<file path="config.mk">
export PLATFORM = ihp-sg13g2
export DESIGN_NAME = irq_pc_scheduler
export DESIGN_NICKNAME = d
export VERILOG_FILES = /design/src/rtl/irq_pc_scheduler.sv
export SDC_FILE = /design/constraint.sdc
export NUM_CORES = 1
export LEC_CHECK = 0
export ABC_AREA = 0
export BUFFER_PORTS_ARGS = -buffer_cell sg13g2_buf_1
export CAP_MARGIN = 20
export CORE_MARGIN = 30
export CORE_UTILIZATION = 51
export DETAILED_ROUTE_END_ITERATION = 6
export PLACE_DENSITY = 0.87
export SLEW_MARGIN = 20
export SYNTH_ARGS = -nofsm -noshare
export SYNTH_HDL_FRONTEND = slang
export SYNTH_SLANG_ARGS = --single-unit
</file>
<file path="constraint.sdc">
create_clock -name clk -period 7.25 [get_ports clk]
set_input_delay 0.725 -clock clk [delete_from_list [all_inputs] [get_ports clk]]
set_output_delay 0.725 -clock clk [all_outputs]
set_load 0.005 [all_outputs]
</file>
<file path="src/rtl/irq_pc_scheduler.sv">
// irq_pc_scheduler
//   Prioritised, nesting interrupt scheduler for the fetch stage. It arbitrates
//   level-pending sources against the running priority level and redirects the
//   PC mux to a per-source vector. Preempted levels are kept on a small
//   hardware stack that is popped by a retired mret.
//
// Ports:
//   clk          core clock
//   reset        synchronous, active-high reset
//   pend         level pending flag per source
//   enable       per-source enable
//   prio         flattened priorities, source i at [i*PrioWidth +: PrioWidth]
//   vec_base     vector table base address
//   stall        fetch cannot accept a redirect this cycle
//   mret         one-cycle pulse, retired mret
//   sel          PC source select (PC_NORMAL / PC_INTERRUPT)
//   pc_interrupt interrupt target address
//   take         one-cycle pulse, redirect accepted
//   take_id      id of the taken source, valid with take
//   clr_pend     one-hot pending clear, valid with take
//   level        current running priority, 0 = thread level
//   depth        current stack occupancy
//
// Build option:
//   IRQ_TAIL_CHAIN_EN  when defined, an mret in IDLE arbitrates against the
//                      popped level and, on a winner, enters REDIRECT in the
//                      same cycle with the pop and the later push cancelled.

package irq_pc_scheduler_pkg;
  typedef enum logic [0:0] {
    PC_NORMAL    = 1'b0,
    PC_INTERRUPT = 1'b1
  } pc_interrupt_mux_t;
endpackage

module irq_pc_scheduler
  import irq_pc_scheduler_pkg::*;
#(
  parameter int AddrWidth  = 32,
  parameter int NumSrc     = 8,
  parameter int PrioWidth  = 3,
  parameter int StackDepth = 4,
  localparam int IdWidth    = (NumSrc > 1) ? $clog2(NumSrc) : 1,
  localparam int DepthWidth = $clog2(StackDepth + 1),
  localparam int StackIdxW  = (StackDepth > 1) ? $clog2(StackDepth) : 1
) (
  input  logic                        clk,
  input  logic                        reset,
  input  logic [NumSrc-1:0]           pend,
  input  logic [NumSrc-1:0]           enable,
  input  logic [NumSrc*PrioWidth-1:0] prio,
  input  logic [AddrWidth-1:0]        vec_base,
  input  logic                        stall,
  input  logic                        mret,
  output pc_interrupt_mux_t           sel,
  output logic [AddrWidth-1:0]        pc_interrupt,
  output logic                        take,
  output logic [IdWidth-1:0]          take_id,
  output logic [NumSrc-1:0]           clr_pend,
  output logic [PrioWidth-1:0]        level,
  output logic [DepthWidth-1:0]       depth
);

  typedef enum logic [0:0] {
    ST_IDLE     = 1'b0,
    ST_REDIRECT = 1'b1
  } state_e;

  state_e                 state_r;
  state_e                 state_s;

  logic [IdWidth-1:0]     id_r;
  logic [PrioWidth-1:0]   prio_r;
  logic [AddrWidth-1:0]   vec_r;
  logic                   chain_r;   // captured redirect replaces the popped frame
  logic [PrioWidth-1:0]   level_r;
  logic [DepthWidth-1:0]  depth_r;
  logic [PrioWidth-1:0]   stack_r [StackDepth];

  logic [StackIdxW-1:0]   top_idx_s;
  logic [StackIdxW-1:0]   push_idx_s;
  logic                   pop_s;
  logic [PrioWidth-1:0]   cmp_level_s;
  logic                   win_found_s;
  logic [IdWidth-1:0]     win_id_s;
  logic [PrioWidth-1:0]   win_prio_s;
  logic                   capture_s;

  // Stack pointers, pop qualifier and the level the arbiter compares against.
  always_comb begin
    top_idx_s  = StackIdxW'(depth_r - DepthWidth'(1));
    push_idx_s = StackIdxW'(depth_r);
    pop_s      = (state_r == ST_IDLE) && mret && (depth_r != {DepthWidth{1'b0}});
`ifdef IRQ_TAIL_CHAIN_EN
    // Chained return: arbitrate as if the pop had already happened.
    cmp_level_s = pop_s ? stack_r[top_idx_s] : level_r;
`else
    cmp_level_s = level_r;
`endif
  end

  // Arbiter: highest priority above cmp_level wins; the strict compare while
  // scanning upward keeps the lowest id on ties.
  always_comb begin
    logic                 hit;
    logic [PrioWidth-1:0] src_prio;
    win_found_s = 1'b0;
    win_id_s    = {IdWidth{1'b0}};
    win_prio_s  = {PrioWidth{1'b0}};
    for (int i = 0; i < NumSrc; i++) begin
      src_prio    = prio[i*PrioWidth +: PrioWidth];
      hit         = pend[i] & enable[i] & (src_prio > cmp_level_s) & (src_prio > win_prio_s);
      win_found_s = win_found_s | hit;
      win_id_s    = hit ? IdWidth'(i) : win_id_s;
      win_prio_s  = hit ? src_prio : win_prio_s;
    end
  end

  // FSM next-state logic.
  always_comb begin
    state_s = state_r;
    case (state_r)
      ST_IDLE: begin
        if (pop_s) begin
`ifdef IRQ_TAIL_CHAIN_EN
          state_s = win_found_s ? ST_REDIRECT : ST_IDLE;
`else
          state_s = ST_IDLE;
`endif
        end else if (win_found_s && (depth_r < DepthWidth'(StackDepth))) begin
          state_s = ST_REDIRECT;
        end else begin
          state_s = ST_IDLE;
        end
      end
      ST_REDIRECT: begin
        // The captured choice is frozen until fetch accepts it.
        state_s = stall ? ST_REDIRECT : ST_IDLE;
      end
      default: begin
        state_s = ST_IDLE;
      end
    endcase
    capture_s = (state_r == ST_IDLE) && (state_s == ST_REDIRECT);
  end

  // FSM state register.
  always_ff @(posedge clk) begin
    if (reset) begin
      state_r <= ST_IDLE;
    end else begin
      state_r <= state_s;
    end
  end

  // FSM outputs; take is gated by reset so no pulse escapes a reset cycle.
  always_comb begin
    sel          = (state_r == ST_REDIRECT) ? PC_INTERRUPT : PC_NORMAL;
    pc_interrupt = vec_r;
    take         = (state_r == ST_REDIRECT) && !stall && !reset;
    take_id      = id_r;
    clr_pend     = take ? (NumSrc'(1'b1) << id_r) : {NumSrc{1'b0}};
    level        = level_r;
    depth        = depth_r;
  end

  // Captured redirect, running level and stack occupancy.
  always_ff @(posedge clk) begin
    if (reset) begin
      id_r    <= {IdWidth{1'b0}};
      prio_r  <= {PrioWidth{1'b0}};
      vec_r   <= {AddrWidth{1'b0}};
      chain_r <= 1'b0;
      level_r <= {PrioWidth{1'b0}};
      depth_r <= {DepthWidth{1'b0}};
    end else begin
      if (capture_s) begin
        id_r    <= win_id_s;
        prio_r  <= win_prio_s;
        vec_r   <= vec_base + (AddrWidth'(win_id_s) << 2'd2);
        chain_r <= pop_s;
      end
      if (take) begin
        level_r <= prio_r;
        // A chained take reuses the frame the mret would have popped.
        if (!chain_r) begin
          depth_r <= depth_r + DepthWidth'(1);
        end
      end else if (pop_s && !capture_s) begin
        level_r <= stack_r[top_idx_s];
        depth_r <= depth_r - DepthWidth'(1);
      end
    end
  end

  // Stack storage: contents are don't-care after reset since depth is cleared.
  always_ff @(posedge clk) begin
    if (take && !chain_r) begin
      stack_r[push_idx_s] <= level_r;
    end
  end

endmodule
</file>
Word-level counts from Yosys, hierarchy flattened

Memory sizes are Yosys's and may differ from the RTL's.
Cells that the tools add are included.

Memories: 1
Word-level logic and storage cells: 105
Output and inout port bits: 51
Flip-flop bits (word level): 46
Input bits: 76
Bits in writable memories: 12

Shifts and indexed selects: 1
Multiplexer cells: 28
Reductions and logical operators: 15
Bitwise operators: 32
Magnitude comparators: 17
Equality and inequality tests: 1
Add/sub/neg operators: 3

Memory list:

| name    | depth | width | rd ports | clocked after Yosys merged registers in | wr ports | RTL line | RTL |
|---|---|---|---|---|---|---|---|
| stack_r | 4     | 3     | 1        | 0                                       | 1        | 78       | `logic [PrioWidth-1:0] stack_r [StackDepth];` |

Operators by type and width:

| kind                | count |
|---|---|
| $mux 3              | 17 |
| $gt 3x3->1          | 15 |
| $add 32x5->32       | 1 |
| $and 1x1->1         | 24 |
| $logic_and 1x1->1   | 8 |
| $mux 8              | 1 |
| $shl 1x3->8 const A | 1 |
| $mux 1              | 7 |
| $or 1x1->1          | 7 |
| $logic_not 1->1     | 4 |
| $mux 2              | 2 |
| $add 3x1->3 const B | 1 |
| $gt 3x1->1 const B  | 1 |
| $lt 3x3->1 const B  | 1 |
| $reduce_bool 3->1   | 1 |
| $sub 3x1->3 const B | 1 |
| $ne 2x2->1 const B  | 1 |
| $pmux 1 s2          | 1 |
| $reduce_and 2->1    | 1 |
| $reduce_bool 2->1   | 1 |
| $not 1->1           | 1 |

Depth between registers and ports, before layout

Word-level depth: 34
Mapped depth: 23
Gate-level depth less buffers: 16

Worst setup path before layout

No wires, ideal clock.

Kind: input to register
Start: input prio[0]
End: register vec_r[14] (netlist: pc_interrupt[14])
Setup time: 0.124 ns
Required time: 7.126 ns
Arrival time: 3.136 ns
Stages: 20
Path buffers: 4
Setup slack: 3.991 ns
Path through: nor2b_2 > a221oi_1 > or3_1 > buf_8 > nand3_1 > nand2_1 > nand3_1 > a221oi_1 > a22oi_1 > o21ai_1 > nand4_1 > a21o_1 > buf_4 > nor3_2 > a221oi_1 > buf_4 > buf_8 > or2_1 > xnor2_1 > a21oi_1

Word-level cells in the longest chain between the ends: 30
Elaborated cells on any way between the ends: 45
Classes of those cells: add/sub: 1; order compare: 9; mux: 17; bitwise: 16; reduce/logical: 2

RTL lines:

| what                                                | RTL line | RTL |
|---|---|---|
| start: declaration                                  | 51       | `input logic [NumSrc*PrioWidth-1:0] prio,` |
| branches (longest 30 deep; another with $gt 3x3->1) | n/a      |  |
| end signal: assignment                              | 172      | `vec_r <= {AddrWidth{1'b0}};` |
| end signal: assignment                              | 180      | `vec_r <= vec_base + (AddrWidth'(win_id_s) << 2'd2);` |
| end: declaration                                    | 74       | `logic [AddrWidth-1:0] vec_r;` |

Several ways; the timed one is not identified.
A chain may end at the register's enable or synchronous reset.

Worst setup path after layout

Start: input prio[2]
End: register vec_r[19] (netlist: pc_interrupt[19])

Same word-level chain as after synthesis.

==> summary.md <==
| Metric | Value |
|---|---|
| Final setup viols | 0 |
| Share of Yosys cell area claimed by the top area cell type | 0.318 |
| DRC | 0 |
| Critical Path Source Type | input port |
| Pre-CTS WS | 2.95 ns |
| Crit-path slowest cell | o21ai_1 |
| Worst min-delay path class | reg -> reg |
| Resize count post-CTS | 0 |
| Die area | roughly 37,000 um^2 |
| Max_cap viols | 0 |
| Max-fanout violation count | 1 |
| Leakage | around 0.44 uW |
| R2R Path Start | level[0] |
| Fin. max-slew vios | 0 |
| Commonest cells in the netlist | o21ai_1, a21oi_1, dfrbpq_1 |
| Buf+Inv Stages, Crit Path | 5 |
| Filler cells | between 900 and 1,000 |
| Ports | ~130 |
| Largest net degree at the start of global routing | 17 |
| CP arrival | ~4.2 ns |
| Hold Buf Count CTS | 0 |
| Worst Min Path Start | stack_r[2][2] |
| Non-filler cells, final | approximately 880 |
| Clk pwr share | 0.197 |
| Metal3 Wirelength | 9370 um |
| Synth area leaders | dfrbpq_1, o21ai_1, a21oi_1 |
| Die width | between 150 and 200 um |
| Outcome | finished, violations left |
| WS Path Type | in -> reg |
| Area Overhead vs Synth | 17.2% |
| Kind of cell adding the most delay to the critical path | compound AO/OA/AOI/OAI gates |
| # rows | 34 |
| Routed len/inst | around 25 um |
| Top cell type by total area after synthesis | dfrbpq_1 |
| Clock Sink Count | 58 |
| N_taps | 0 |
| Count leader, synth | o21ai_1 |
| Fmax | 248 MHz |
| Number of nets with antenna violations after routing | 0 |
| Synthesized area | approximately 9000 um^2 |
| Power Dens Cells | between 100 and 150 nW/um^2 |
| CTS Buf Count | 17 |
| Sequential share of power | 0.464 |
| Worst-Skew Late Latency | between 0.3 and 0.4 ns |
| Global-route wire length before repair | ~33,000 um |
| Drt total wl | between 20,000 and 25,000 um |
| Setup ws final | roughly 3.2 ns |
| Register area | approximately 2800 um^2 |
| Hold WS | between 0.2 and 0.3 ns |
| PortBufs | 126 |
| Total gr overflow | 0 |
| Total GRT Usage | 0.0776 |
| Post-synthesis register bit count | a little under 60 |
| Via density | approximately 6 |
| Synth Instances | ~680 |
| Root Buffer Master | buf_4 |
| Final period utilization | 0.555 |
| Final Critical Period | 4.02 ns |
| Yosys warns | 1 |
| Die height | roughly 190 um |
| Seq/Total Area, Yosys | 0.318 |
| Clock-pin slew on the worst setup and hold paths | about 0.030 ns |
| Worst path cell trace | buf_1 -> nand2b_2 -> nand4_1 -> a221oi_1 -> nand2_2 -> o21ai_1 -> a22oi_1 -> or4_1 -> a221oi_1 -> o21ai_1 -> o21ai_1 -> and2_1 -> nor2_1 -> o21ai_1 -> and2_1 -> buf_1 -> buf_1 -> buf_1 -> buf_1 -> o21ai_1 -> a21oi_1 |
| Antenna cells | 0 |
| Detailed-route via count | 5,291 |
| Switching Share | 0.310 |
| Core area | 17,000 um^2 |
| R2r endpoint | pc_interrupt[19] |
| Int Pwr | between 900 and 1000 uW |
| Sw power | approximately 420 uW |
| Top_reg_cell synth | dfrbpq_1 |
| CTS tree | built |
| Peak VDD IR | approximately 1.7 mV |
| Reg2Reg Depth | 21 |
| Routed Metal2 length | around 11,000 um |
| RSZ-0062 raised after global routing | no |
| First drt pass iteration count | 4 |
| Combinational share of power | 0.339 |
| Antenna violations before repair | 0 |
| # placed instances | ~850 |
| DP HPWL | between 15,000 and 20,000 um |
| Post-CTS setup buffer count | 0 |
| Setup Skew | between 0.005 and 0.006 ns |
| Hold worst-path end | stack_r[2][2] |
| Final hold violations | 0 |
| Max FO, Critical Path | 8 |
| Worst R2R Setup Slack | between 3 and 4 ns |
| Actual slew at the worst max-slew pin | 0.431 ns |
| Multi-input gate area | ~5400 um^2 |
| Slew margin rel. | 0.828 |
| H-tree levels | 4 |
| Vias in the first global route | ~5,300 |
| Final core occ | 0.618 |
| Metal4 wire len | between 800 and 900 um |
| Synth unique cells | approximately 40 |
| Starting Density | 0.527 |
| Critical path's largest stage delay | approximately 0.28 ns |
| Post-Syn Area per Cell | approximately 13 um^2 |
| # nets final | 948 |
| Post-route setup TNS | 0 ns |
| RePlAce Congestion | ~0.56 |
| Failing checks | fanout limit |
| First DRT Iteration DRCs | 307 |
| CTS Buffer Depth | 2 |
| Share of cells above drive strength 1 | 0.0331 |
| Worst hold stages | 2 |
| Worst Setup End Kind | flop |
| Critical Path RT | roughly 7.5 ns |
-- layout make-up --
class | instances | area share
Inverter | 34 | 0.0196
Clock buffer | 17 | 0.0374
Clock inverter | 6 | 0.00311
Sequential cell | 58 | 0.271
Multi-Input combinational cell | 537 | 0.514
Timing Repair Buffer | 166 | 0.115
Tie cell | 58 | 0.0401
-- routing by layer --
metal   track usage  part of all wire
Metal4      0.00193             0.040
Metal5            0            0.0013
Metal2        0.190              0.52
Metal3        0.125              0.44
-- flip-flops by register name (all words and copies together), names as in the netlist --
signal	count
take_id	3
pc_interrupt	32
state_r	1
chain_r	1
level	3
prio_r	3
depth	3
stack_r	12
-- worst max path at each step --
stage,startpoint,endpoint,slack (ns),depth (start not counted)
after floorplan,prio[0],pc_interrupt[14],3.99,20
after global placement,prio[2],pc_interrupt[21],3.14,21
after detailed placement,prio[2],pc_interrupt[20],2.95,21
after CTS,prio[2],pc_interrupt[21],3.27,21
after global routing,prio[2],pc_interrupt[18],2.83,21
final,prio[2],pc_interrupt[19],3.23,21
-- logic make-up after synthesis --
group	after synthesis	share of synthesized area
compound gates	186	0.206
xor+xnor	26	0.0422
buf+inv	82	0.0791
flops	58	0.318
mux	11	0.0290
other cells	1	0.000811
simple gates	314	0.325
-- cells in the final DEF (no fill, tap or decap), types with 13 or more instances in the layout --
cell,count
a21o_1,17
a21oi_1,61
a22oi_1,13
and2_1,34
and3_1,13
buf_1,166
buf_8,16
dfrbpq_1,58
inv_1,37
nand2_1,54
nand2b_1,15
nand3_1,37
nand4_1,26
nor2_1,45
nor2b_1,16
nor3_1,31
o21ai_1,82
tiehi,58
xor2_1,19
-- tightest hold or removal path, delay by kind of cell (launching register included) --
kind	cells	cell delay [ns]
AOI/OAI and AO/OA	1	0.04
DFF	1	0.18
and+or+nand+nor	1	0.04
-- power by group through the flow --
stage / Combinational [uW] / Clock, uW / Sequential (uW)
after floorplan: 334 / 0 / 611
after global placement: 449 / 0 / 627
after detailed placement: 455 / 0 / 629
after CTS: 460 / 269 / 625
after global routing: 517 / 283 / 632
final: 456 / 264 / 624
-- metrics by stage --
stage / power [uW] / instance area [um^2]
floorplan: 945 / 9360
global placement: 1080 / 10100
detailed placement: 1080 / 10100
CTS: 1350 / 10500
global route: 1430 / 10500
finish: 1340 / 10500
Power figures use the tool's default switching activity.
